File: config.mk
export PLATFORM = asap7
export DESIGN_NAME = pipe_stage_reg
export DESIGN_NICKNAME = d
export VERILOG_FILES = /design/src/rtl/pipe_stage_reg.sv
export SDC_FILE = /design/constraint.sdc
export NUM_CORES = 1
export LEC_CHECK = 0
export ABC_AREA = 1
export ABC_CLOCK_PERIOD_IN_PS = 1210
export BUFFER_PORTS_ARGS = -buffer_cell BUFx4_ASAP7_75t_R
export CORE_MARGIN = 1
export CORE_UTILIZATION = 55
export CORNER = BC
export CTS_CLUSTER_SIZE = 10
export DETAILED_ROUTE_END_ITERATION = 7
export GPL_ROUTABILITY_DRIVEN = 0
export PLACE_DENSITY = 0.78
export SYNTH_ARGS = -nofsm -noshare
export SYNTH_HDL_FRONTEND = slang
export SYNTH_SLANG_ARGS = --single-unit
File: constraint.sdc
# times in ps, capacitances in fF
create_clock -name clk -period 1210 [get_ports clk]
set_clock_uncertainty 15 [all_clocks]
set_input_delay 60.5 -clock clk [delete_from_list [all_inputs] [get_ports clk]]
set_output_delay 60.5 -clock clk [all_outputs]
set_load 0.5 [all_outputs]
File: src/rtl/pipe_stage_reg.sv
// Elastic inter-stage pipeline register: valid/ready handshake, optional
// two-entry skid buffer, synchronous flush that leaves a FLUSH_VAL bubble.
module pipe_stage_reg #(
  parameter int unsigned      WIDTH     = 96,
  parameter bit               SKID      = 1'b1,
  parameter logic [WIDTH-1:0] FLUSH_VAL = '0
) (
  input  logic             clk,
  input  logic             reset,
  input  logic             flush,
  input  logic             in_valid,
  output logic             in_ready,
  input  logic [WIDTH-1:0] in_data,
  output logic             out_valid,
  input  logic             out_ready,
  output logic [WIDTH-1:0] out_data,
  output logic [1:0]       occupancy
);

  // State encoding doubles as the occupancy count.
  typedef enum logic [1:0] {
    EMPTY = 2'd0,
    FULL  = 2'd1,
    BUSY  = 2'd2
  } state_t;

  state_t           state_q, state_d;
  logic [WIDTH-1:0] main_q, main_d;
  logic [WIDTH-1:0] skid_q, skid_d;
  logic             out_valid_q, out_valid_d;
  logic             in_ready_q, in_ready_d;
  logic             accept, consume;

  assign accept  = in_valid & in_ready;
  assign consume = out_valid_q & out_ready;

  // With a skid entry in_ready comes straight from a flop; without one it
  // must see out_ready so a full stage can still pass a word per cycle.
  generate
    if (SKID) begin : g_skid_ready
      assign in_ready = in_ready_q;
    end else begin : g_flow_ready
      assign in_ready = ~out_valid_q | out_ready;
    end
  endgenerate

  assign out_valid = out_valid_q;
  assign out_data  = main_q;
  assign occupancy = 2'(state_q);

  always_comb begin
    state_d = state_q;
    main_d  = main_q;
    skid_d  = skid_q;
    unique case (state_q)
      EMPTY: begin
        if (accept) begin
          state_d = FULL;
          main_d  = in_data;
        end
      end
      FULL: begin
        if (accept && consume) begin
          main_d = in_data;
        end else if (accept) begin
          state_d = BUSY;
          skid_d  = in_data;
        end else if (consume) begin
          state_d = EMPTY;
          main_d  = FLUSH_VAL;
        end
      end
      BUSY: begin
        if (consume) begin
          state_d = FULL;
          main_d  = skid_q;
          skid_d  = FLUSH_VAL;
        end
      end
      default: begin
        state_d = EMPTY;
        main_d  = FLUSH_VAL;
        skid_d  = FLUSH_VAL;
      end
    endcase
    // Flush overrides all handshake activity; a same-cycle consume has
    // already been seen downstream, an accepted input is simply dropped.
    if (flush) begin
      state_d = EMPTY;
      main_d  = FLUSH_VAL;
      skid_d  = FLUSH_VAL;
    end
    out_valid_d = (state_d != EMPTY);
    in_ready_d  = (state_d != BUSY);
  end

  always_ff @(posedge clk or posedge reset) begin
    if (reset) begin
      state_q     <= EMPTY;
      main_q      <= FLUSH_VAL;
      skid_q      <= FLUSH_VAL;
      out_valid_q <= 1'b0;
      in_ready_q  <= 1'b1;
    end else begin
      state_q     <= state_d;
      main_q      <= main_d;
      skid_q      <= skid_d;
      out_valid_q <= out_valid_d;
      in_ready_q  <= in_ready_d;
    end
  end

endmodule

==> PnR_summary.wiki, run 1 <==
{| class="wikitable"
! Metric !! Value
|-
| Total power consumption of the routed design || 0.000648 W
|-
| Count of yosys warnings during synthesis || 1
|-
| DRC Markers || 0
|-
| Sort of element at the start of the critical path || flip-flop
|-
| Max-Slew Margin vs Limit || 9.27%
|-
| Worst setup slack before clock tree synthesis || 692 ps
|-
| Horizontal extent of the die || 20.1 um
|-
| Clock network latency to the later pin of the worst-skew pair || 66 ps
|-
| M2 routed wirelength after detailed routing || 1400 um
|-
| Final Worst Setup Slack || 665 ps
|-
| Cells after synthesis || 1320
|-
| Number of primary I/O pins || 201
|-
| Most common library cell in the layout ignoring fill and taps || BUFx4
|-
| Deepest clock path buffer count || 2
|-
| Post-CTS repair timing setup buffer count || 0
|-
| Final cell area excluding filler cells || 213 um^2
|-
| Final critical delay including setup and external delays || 545 ps
|-
| Top_reg_cell synth || DFFASRHQNx1
|-
| Number of violations of the max-capacitance limit || 0
|-
| NumNets Final || 1728
|-
| M4 wire length || 523 um
|-
| Final number of max-transition violations || 0
|-
| Clock Root Buffer || BUFx4
|-
| TritonCTS clock tree || built
|-
| Average footprint of a synthesized cell || 0.137 um^2
|-
| Arrival time of the worst setup path || 579 ps
|-
| WL final || 4070 um
|-
| First-pass GRT wire length || 6470 um
|-
| Hold Violations, Final || 0
|-
| Instance area after placement || 207 um^2
|-
| Vias in the first global route || 12400
|-
| Synth cell types || 16
|-
| Class of the tightest hold or removal check || input port to flip-flop
|-
| Overall track demand over capacity in global routing || 12.2%
|-
| Worst ir drop on vdd || 1.33 mV
|-
| Maximum level of the CTS H-tree || 4
|-
| Area of the mapped netlist || 181 um^2
|-
| M3 Wirelength || 2030 um
|-
| Leakage power of the design || 105 nW
|-
| Crit path cell chain || NOR2x2, AOI22x1, BUFx3, NAND3x1, NAND2x1
|-
| CP peak stage delay || 136 ps
|-
| Placeable core area || 321 um^2
|-
| Overflow left after global routing || 0
|-
| Number of sinks handled by clock tree synthesis || 196
|-
| Starting utilization of the core area || 56.2%
|-
| Unrepaired setup endpoints after global routing || false
|-
| Clock-pin slew of the registers on the worst-case setup and hold paths || 17 ps
|-
| Commonest non-fill, non-tap cells in the layout || BUFx4 (201), INVx1 (200), DFFASRHQNx1 (196), TIEHIx1 (196), OAI21x1 (195)
|-
| Final Cycle Share || 45.0%
|-
| PostCTS Resize Cnt || 0
|-
| Via count || 13200
|-
| Number of I/O port buffers || 200
|-
| Status || completed
|-
| F_max || 1840 MHz
|-
| Maximum fanout along the worst path || 43
|-
| Total negative slack || 0 ps
|-
| Pwr/cell area || 3040 nW/um^2
|-
| CP required || 1244 ps
|-
| Largest net degree at the start of global routing || 124
|-
| Number of cell rows || 66
|-
| Die height || 20.1 um
|-
| Total of flip-flops plus latches after synthesis || 196
|-
| Remaining antenna violation count after routing || 0
|-
| Number of search-and-repair iterations in the first detailed-routing pass || 4
|-
| Part of the Yosys area used for sequential elements || 41.2%
|-
| # diodes || 0
|-
| Routed wire length per instance || 2.29 um
|-
| Number of DRC markers in iteration 0 || 322
|-
| Post-synth ARST share || 100%
|-
| Number of vias per cell after detailed routing || 7.44
|-
| Critical path capture point type || flip-flop
|-
| Die area || 405 um^2
|-
| Half-perimeter wire length of the detailed placement result || 2490 um
|-
| P&R area growth vs syn || 17.9%
|-
| CP Class || flip-flop to flip-flop
|-
| Hold-fix buffer count after cts || 0
|-
| Worst Max-Slew Pin Slew || 290 ps
|-
| Finish-stage setup viols || 0
|-
| Share of final-layout standard cells stronger than drive strength 1 || 21.8%
|-
| Cell at the slowest stage of the critical path || DFFASRHQNx1
|-
| Cts bufs inserted || 17
|}
## sequential cells by signal, summed over array words and instances, names as in the netlist
register,count
skid_q,96
out_data,96
out_valid,1
in_ready,1
occupancy,2
## final cells by class
type                            count  area, um^2
Clock buffer                       17        3.37
Clock inverter                     15        2.87
Fill cell                        1646         109
Inverter                          204        9.00
Multi-Input combinational cell    796        88.6
Sequential cell                   196        74.3
Tap cell                          132        3.85
Tie cell                          196        8.57
Timing Repair Buffer              216        22.3
## per-layer routing
layer | vias up | global-route usage, % | part of all wire [%]
M7 | - | 0 | 0
M6 | 0 | 0 | 0
M5 | 0 | 2.43 | 2.7
M4 | 136 | 3.07 | 13
M3 | 1111 | 24.8 | 50
M2 | 7186 | 29.5 | 35
M1 | 4742 | - | -
## final timing paths
check | start | endpoint | slack, ps | cells past startpoint
min in group asynchronous | reset | out_data[78]$_DFFE_PP0P_ | 24 | 2
worst min register to register | out_data[52]$_DFFE_PP0P_ | out_data[52]$_DFFE_PP0P_ | 32 | 2
worst min-delay path | in_data[3] | out_data[3]$_DFFE_PP0P_ | 9 | 4
worst max register to register | occupancy[1]$_DFF_PP0_ | skid_q[43]$_DFFE_PP0P_ | 665 | 5
worst max-delay path | occupancy[1]$_DFF_PP0_ | skid_q[43]$_DFFE_PP0P_ | 665 | 5
max in group asynchronous | reset | in_ready$_DFF_PP1_ | 1020 | 3
## critical path: cells and delay by family (launching register included)
kind                   cells  cell delay (ps)
buffers and inverters      1               78
AOI/OAI and AO/OA          1              135
and+or+nand+nor            3              119
DFF                        1              136
## through the flow
stage | cells | utilization (%) | hold WS (ps)
final | 1772 | 66.2 | 9.15
after global routing | 1772 | 66.2 | 6.57
after CTS | 1772 | 66.2 | 7.18
after detailed placement | 1740 | 64.3 | 31.5
after global placement | 1739 | 64.2 | 31.2
after floorplan | 1515 | - | 30.3
## synth_stat cells, types with 2 or more instances
library cell    n  area [um^2]
AOI21x1         3        0.350
INVx1         202         8.84
NOR2x1          5        0.437
NAND2x1       107         9.36
BUFx2         117         8.53
BUFx3           6        0.525
AND3x1         96         8.40
OAI21x1       195         22.7
AND2x2         99         8.66
NAND3x1        97         15.6
AO21x1         96         8.40
AOI22x1        97         14.1
INVx2           2        0.117
DFFASRHQNx1   196         74.3
## logic make-up after synthesis
kind of cell	after synthesis	synth area share (%)
AND/OR/NAND/NOR	404	23.5
other	1	0.0242
buffers and inverters	327	9.98
AO/OA/AOI/OAI	392	25.3
flip-flops	196	41.2
## power by group
group / leakage [nW] / internal, W / switching, W / total [W]
registers: 20.5 / 0.000201 / 0.0000156 / 0.000216
clock network: 4.55 / 0.0000888 / 0.000106 / 0.000195
logic: 80.1 / 0.0000958 / 0.000141 / 0.000237
total: 105 / 0.000385 / 0.000263 / 0.000648
Power figures use the tool's default switching activity.
==> run 2: changes to the inputs <==
Settings changed: ABC_AREA 1 to 0, ABC_CLOCK_PERIOD_IN_PS 1210 to 550, PLACE_DENSITY 0.78 to 0.8.
Clock period 1210 ps to 550 ps, I/O delays scaled along.
==> run 2 against run 1 <==
  * Clock power up 110%
  * Count of clock-buffer cells in the layout up 5
  * Non-clock buffer count up 252
  * Setup slack worse by 480 ps
  * Utilization up 8.3 points
==> PnR_summary.wiki, run 2 <==
{| class="wikitable"
! Metric !! Value
|-
| Commonest non-fill, non-tap cells in the layout || BUFx2 (258), BUFx4 (201), INVx1 (196), DFFASRHQNx1 (196), TIEHIx1 (196)
|-
| Remaining antenna violation count after routing || 0
|-
| CP peak stage delay || 73 ps
|-
| Total negative slack || 0 ps
|-
| Average footprint of a synthesized cell || 0.148 um^2
|-
| Top_reg_cell synth || DFFASRHQNx1
|-
| P&R area growth vs syn || 33.2%
|-
| Ranking of synthesized cells by instance count || INVx1 (197), DFFASRHQNx1 (196), AO21x1 (98), AND4x1 (95)
|-
| Post-synth ARST share || 100%
|-
| Final Worst Setup Slack || 187 ps
|-
| Count of yosys warnings during synthesis || 1
|-
| Clock-pin slew of the registers on the worst-case setup and hold paths || 14 ps
|-
| WL final || 3840 um
|-
| First-pass GRT wire length || 6010 um
|-
| Number of violations of the max-capacitance limit || 0
|-
| Number of cell rows || 60
|-
| Worst Max-Slew Pin Slew || 274 ps
|-
| Horizontal extent of the die || 18.4 um
|-
| Clock network latency to the later pin of the worst-skew pair || 64 ps
|-
| Class of the tightest hold or removal check || input port to asynchronous set/reset pin
|-
| # diodes || 0
|-
| Status || completed
|-
| Cell at the slowest stage of the critical path || AND3x2
|-
| F_max || 2760 MHz
|-
| CP required || 584 ps
|-
| Final core utilization || 74.5%
|-
| DRC Markers || 0
|-
| M2 routed wirelength after detailed routing || 1140 um
|-
| Dominant cell by count in the synthesized netlist || INVx1
|-
| Overall track demand over capacity in global routing || 13.4%
|-
| Routed wire length per instance || 2.24 um
|-
| Total of flip-flops plus latches after synthesis || 196
|-
| Number of sinks handled by clock tree synthesis || 196
|-
| Area of the mapped netlist || 148 um^2
|-
| Leakage power of the design || 93.2 nW
|-
| Number of vias per cell after detailed routing || 7.67
|-
| Number of primary I/O pins || 201
|-
| Number of DRC markers in iteration 0 || 547
|-
| Maximum level of the CTS H-tree || 4
|-
| Part of the Yosys area used for sequential elements || 50.1%
|-
| Kind of cell adding the most delay to the critical path || buffers and inverters
|-
| Starting utilization of the core area || 55.9%
|-
| Half-perimeter wire length of the detailed placement result || 2090 um
|-
| Hold Violations, Final || 0
|-
| Pwr/cell area || 6310 nW/um^2
|-
| Sort of element at the start of the critical path || flip-flop
|-
| PostCTS Resize Cnt || 0
|-
| M3 Wirelength || 1890 um
|-
| Die area || 339 um^2
|-
| CP Class || flip-flop to flip-flop
|-
| Crit path cell chain || BUFx3, INVx1, AND3x2, BUFx6f, AND4x1, BUFx2, AO21x1
|-
| Vias in the first global route || 11800
|-
| Arrival time of the worst setup path || 397 ps
|-
| Largest net degree at the start of global routing || 105
|-
| Finish-stage setup viols || 0
|-
| Via count || 13200
|-
| Cells after synthesis || 1005
|-
| Largest cells by area after synthesis || DFFASRHQNx1 (50%), AO221x1 (9.2%), AND4x1 (6.5%)
|-
| M4 wire length || 678 um
|-
| Maximum fanout along the worst path || 66
|-
| Overflow left after global routing || 0
|-
| Worst path bufs/invs || 4
|-
| Number of I/O port buffers || 200
|-
| Cell taking the most area after synthesis || DFFASRHQNx1
|-
| Clock Root Buffer || BUFx4
|-
| Cts bufs inserted || 17
|-
| Synth cell types || 27
|-
| Final critical delay including setup and external delays || 363 ps
|-
| Worst ir drop on vdd || 2.99 mV
|-
| Share of final-layout standard cells stronger than drive strength 1 || 35.4%
|-
| NumNets Final || 1685
|-
| TritonCTS clock tree || built
|-
| Deepest clock path buffer count || 2
|-
| Worst setup slack before clock tree synthesis || 215 ps
|-
| Die height || 18.4 um
|-
| Final number of max-transition violations || 0
|-
| Critical path capture point type || flip-flop
|-
| Final Cycle Share || 65.9%
|-
| Number of search-and-repair iterations in the first detailed-routing pass || 5
|-
| Non-filler instance count after layout || 1716
|-
| Synth top area share || 50.1%
|-
| Placed insts || 1428
|-
| Placeable core area || 265 um^2
|-
| Max-Slew Margin vs Limit || 14.3%
|-
| Most common library cell in the layout ignoring fill and taps || BUFx2
|-
| Unrepaired setup endpoints after global routing || false
|}
-- run 2: cell types whose count changed after synthesis, moves of 9 or more --
cell / change
OAI21x1: -195
NAND3x1: -97
BUFx6f: +9
AO22x2: +45
NAND2x1: -104
AND4x1: +95
AO22x1: +53
BUFx2: -39
AOI22x1: -97
AND2x2: -93
AO221x1: +94
-- run 2: worst paths after layout --
path / slack, ps / cells after the start / to / startpoint
setup reg to reg: 187 / 7 / skid_q[9]$_DFFE_PP0P_ / occupancy[0]$_DFF_PP0_
max in group asynchronous: 376 / 5 / skid_q[13]$_DFFE_PP0P_ / reset
hold reg to reg: 33 / 2 / skid_q[37]$_DFFE_PP0P_ / skid_q[37]$_DFFE_PP0P_
setup / recovery: 187 / 7 / skid_q[9]$_DFFE_PP0P_ / occupancy[0]$_DFF_PP0_
hold / removal: 0.5 / 4 / skid_q[35]$_DFFE_PP0P_ / reset
min in group clk: 2 / 5 / skid_q[2]$_DFFE_PP0P_ / in_data[2]
-- run 2: cells by family after synthesis --
logic type | count (synthesis) | synth area share (%)
other | 1 | 0.0295
buffers and inverters | 303 | 11.7
xor gates and xnor gates | 1 | 0.108
and+or+nand+nor | 202 | 13.0
DFF | 196 | 50.1
AOI/OAI and AO/OA | 302 | 25.1
-- run 2: layer usage --
layer | part of all wire (%) | vias to the layer above | track usage (%)
M1 | - | 4572 | -
M2 | 30 | 6862 | 31.5
M3 | 49 | 1554 | 27.2
M4 | 18 | 168 | 3.81
M5 | 3.6 | 2 | 3.50
M6 | 0 | 0 | 0
M7 | 0 | - | 0
-- run 2: metrics by stage --
stage | area (um^2) | power, W | hold slack (ps)
final | 198 | 0.00125 | 0.485
after global routing | 198 | 0.00128 | 0.0562
after CTS | 197 | 0.00124 | 0.0154
after detailed placement | 174 | 0.000792 | 26.8
after global placement | 174 | 0.000789 | 26.6
after floorplan | 157 | 0.000681 | 6.53
-- run 2: repair_timing --
action                     4_1_cts  5_1_grt
hold endpoints to repair       263        6
setup buffers                    0        0
setup endpoints to repair        0        0
hold buffers                   251        6
-- run 2: final cells by class --
class / instances / area [um^2]
well taps: 120 / 3.50
inverters: 200 / 8.84
flip-flops and latches: 196 / 74.3
multi-input cells: 505 / 56.7
clock inverters: 9 / 1.04
fillers: 1237 / 67.5
clock buffers: 22 / 4.14
tie cells: 196 / 8.57
repair buffers: 468 / 40.4
-- run 2: power breakdown --
| group | switching (W) | internal [W] |
|---|---|---|
| registers | 0.0000156 | 0.000408 |
| logic | 0.000194 | 0.000208 |
| clock network | 0.000202 | 0.000217 |
| total | 0.000412 | 0.000834 |
-- run 2: worst min-delay path, delay by kind of cell --
kind | cells | cell delay (ps)
buf+inv | 4 | 69
==> run 3: changes to the inputs <==
Settings changed: ABC_CLOCK_PERIOD_IN_PS 550 to 380.
Clock period 550 ps to 380 ps, I/O delays scaled along.
==> run 3 against run 2 <==
  * Final cell count rose by 8.3%
  * Routed wire length rose by 4.9%
  * Register-to-register slack got worse by 140 ps
  * Global-route usage barely moved
  * Critical endpoint is now skid_q[24]$_DFFE_PP0P_
  * Setup slack got worse by 140 ps
  * Sequential power rose by 45%
  * Worst hold slack got worse by 0.13 ps
  * Die area did not move
  * Utilization rose by 4.1 points
  * First-iteration DRC count fell by 2.7%
  * Largest power group unchanged
  * Sequential cell count did not move
  * Power rose by 45%
==> PnR_summary.wiki, run 3 (synthesis results as in run 2) <==
{| class="wikitable"
! Metric !! Value
|-
| Hold Violations, Final || 0
|-
| Register share of total power || 33.9%
|-
| Top routing layer used || M5
|-
| Final cell area excluding filler cells || 209 um^2
|-
| Final number of max-transition violations || 0
|-
| Maximum fanout along the worst path || 35
|-
| Arrival time of the worst setup path || 362 ps
|-
| F_max || 3030 MHz
|-
| Cts bufs inserted || 17
|-
| Post-CTS repair timing setup buffer count || 0
|-
| P&R area growth vs syn || 40.6%
|-
| Number of search-and-repair iterations in the first detailed-routing pass || 4
|-
| Final Cycle Share || 86.9%
|-
| M2 routed wirelength after detailed routing || 1210 um
|-
| Clock network latency to the later pin of the worst-skew pair || 64 ps
|-
| Clock Root Buffer || BUFx4
|-
| Largest net degree at the start of global routing || 69
|-
| Number of primary I/O pins || 201
|-
| Critical path capture point type || flip-flop
|-
| Instance area after placement || 175 um^2
|-
| Proportion of power drawn by the clock network || 32.2%
|-
| Internal Power || 0.00120 W
|-
| Layout filler cell count || 1106
|-
| WL final || 4030 um
|-
| Remaining antenna violation count after routing || 0
|-
| Number of violations of the max-capacitance limit || 0
|-
| DRC Markers || 0
|-
| Share of final-layout standard cells stronger than drive strength 1 || 40.7%
|-
| Number of sinks handled by clock tree synthesis || 196
|-
| CP required || 412 ps
|-
| Number of I/O port buffers || 200
|-
| Clock-pin slew of the registers on the worst-case setup and hold paths || 13 ps
|-
| Class of the tightest hold or removal check || input port to flip-flop
|-
| Die height || 18.4 um
|-
| Overflow left after global routing || 0
|-
| TritonCTS clock tree || built
|-
| Placed insts || 1443
|-
| # diodes || 0
|-
| Worst ir drop on vdd || 4.69 mV
|-
| M3 Wirelength || 2060 um
|-
| Max-Slew Margin vs Limit || 37.2%
|-
| Number of DRC markers in iteration 0 || 532
|-
| M4 wire length || 627 um
|-
| Comb power frac || 33.9%
|-
| Sw frac || 33.7%
|-
| First-pass GRT wire length || 6020 um
|-
| Finish-stage setup viols || 0
|-
| Overall track demand over capacity in global routing || 13.4%
|-
| Commonest non-fill, non-tap cells in the layout || BUFx2 (388), BUFx4 (201), INVx1 (196), DFFASRHQNx1 (196), TIEHIx1 (196)
|-
| Number of cell rows || 60
|-
| Vias in the first global route || 11800
|-
| Worst Max-Slew Pin Slew || 201 ps
|-
| Sort of element at the start of the critical path || flip-flop
|-
| Leakage power of the design || 101 nW
|-
| Non-filler instance count after layout || 1859
|-
| Die area || 339 um^2
|-
| P_sw || 0.000610 W
|-
| Placeable core area || 265 um^2
|-
| Number of vias per cell after detailed routing || 7.35
|-
| CP Class || flip-flop to flip-flop
|-
| Final critical delay including setup and external delays || 330 ps
|-
| Unrepaired setup endpoints after global routing || false
|-
| Deepest clock path buffer count || 2
|-
| Half-perimeter wire length of the detailed placement result || 2300 um
|-
| Horizontal extent of the die || 18.4 um
|-
| Starting utilization of the core area || 55.9%
|-
| Via count || 13700
|-
| NumNets Final || 1830
|-
| Total negative slack || 0 ps
|-
| Status || completed
|-
| Most common library cell in the layout ignoring fill and taps || BUFx2
|-
| Maximum level of the CTS H-tree || 4
|-
| Pwr/cell area || 8690 nW/um^2
|-
| Routed wire length per instance || 2.17 um
|}
-- run 3: cell count changes in the layout (fill, tap and decap cells not counted), sizes merged --
cell	previous run	this run
CKINVDC	1	3
BUF	490	632
INV	208	207
-- run 3: stage by stage --
step | hold slack [ps] | utilization (%) | power (W) | setup slack, ps
CTS | -29.9 | 76.1 | 0.00178 | 74.3
detailed placement | 18.1 | 66.1 | 0.00115 | 89.0
floorplan | -1.97 | - | 0.000985 | 89.0
global placement | 18.1 | 66.1 | 0.00115 | 91.1
finish | 0.356 | 78.7 | 0.00181 | 49.6
global route | -0.285 | 78.7 | 0.00186 | 51.6
-- run 3: critical path, stage by stage (launching register included) --
cell,delay [ps]
DFFASRHQNx1,62
BUFx3,40
INVx1,22
AND3x2,55
BUFx6f,31
AND4x1,25
BUFx2,14
AO21x1,11
-- run 3: metal layers --
metal	vias to the layer above	global-route usage (%)
M7	-	0
M6	0	0
M5	0	3.04
M4	153	3.56
M3	1507	27.4
M2	7139	31.8
M1	4860	-
-- run 3: area by class of cell --
class / count / area, um^2 / share of cell area (%)
Clock buffer: 19 / 3.67 / 1.76
Clock inverter: 10 / 1.53 / 0.734
Inverter: 200 / 8.84 / 4.24
Multi-Input combinational cell: 505 / 56.7 / 27.2
Sequential cell: 196 / 74.3 / 35.6
Tap cell: 120 / 3.50 / 1.68
Tie cell: 196 / 8.57 / 4.11
Timing Repair Buffer: 613 / 51.4 / 24.6
-- run 3: repair_timing --
action,CTS,global route
hold buffers,295,92
endpoints found under the hold margin,246,91
resized for setup,0,0
-- run 3: final timing paths --
| check | end | start | slack, ps | cells after the start |
|---|---|---|---|---|
| setup / recovery | skid_q[24]$_DFFE_PP0P_ | occupancy[0]$_DFF_PP0_ | 50 | 7 |
| max in group asynchronous | skid_q[80]$_DFFE_PP0P_ | reset | 234 | 8 |
| hold / removal | out_data[30]$_DFFE_PP0P_ | in_data[30] | 0.4 | 5 |
| setup reg to reg | skid_q[24]$_DFFE_PP0P_ | occupancy[0]$_DFF_PP0_ | 50 | 7 |
| min in group asynchronous | in_ready$_DFF_PP1_ | reset | 11 | 7 |
| hold reg to reg | skid_q[34]$_DFFE_PP0P_ | skid_q[34]$_DFFE_PP0P_ | 33 | 2 |
-- run 3: power groups by stage --
stage               Combinational [W]  Clock (W)  Sequential, W
floorplan                    0.000361          0       0.000624
global placement             0.000522          0       0.000625
CTS                          0.000583   0.000582       0.000614
finish                       0.000613   0.000584       0.000614
detailed placement           0.000526          0       0.000626
global route                 0.000636   0.000604       0.000617
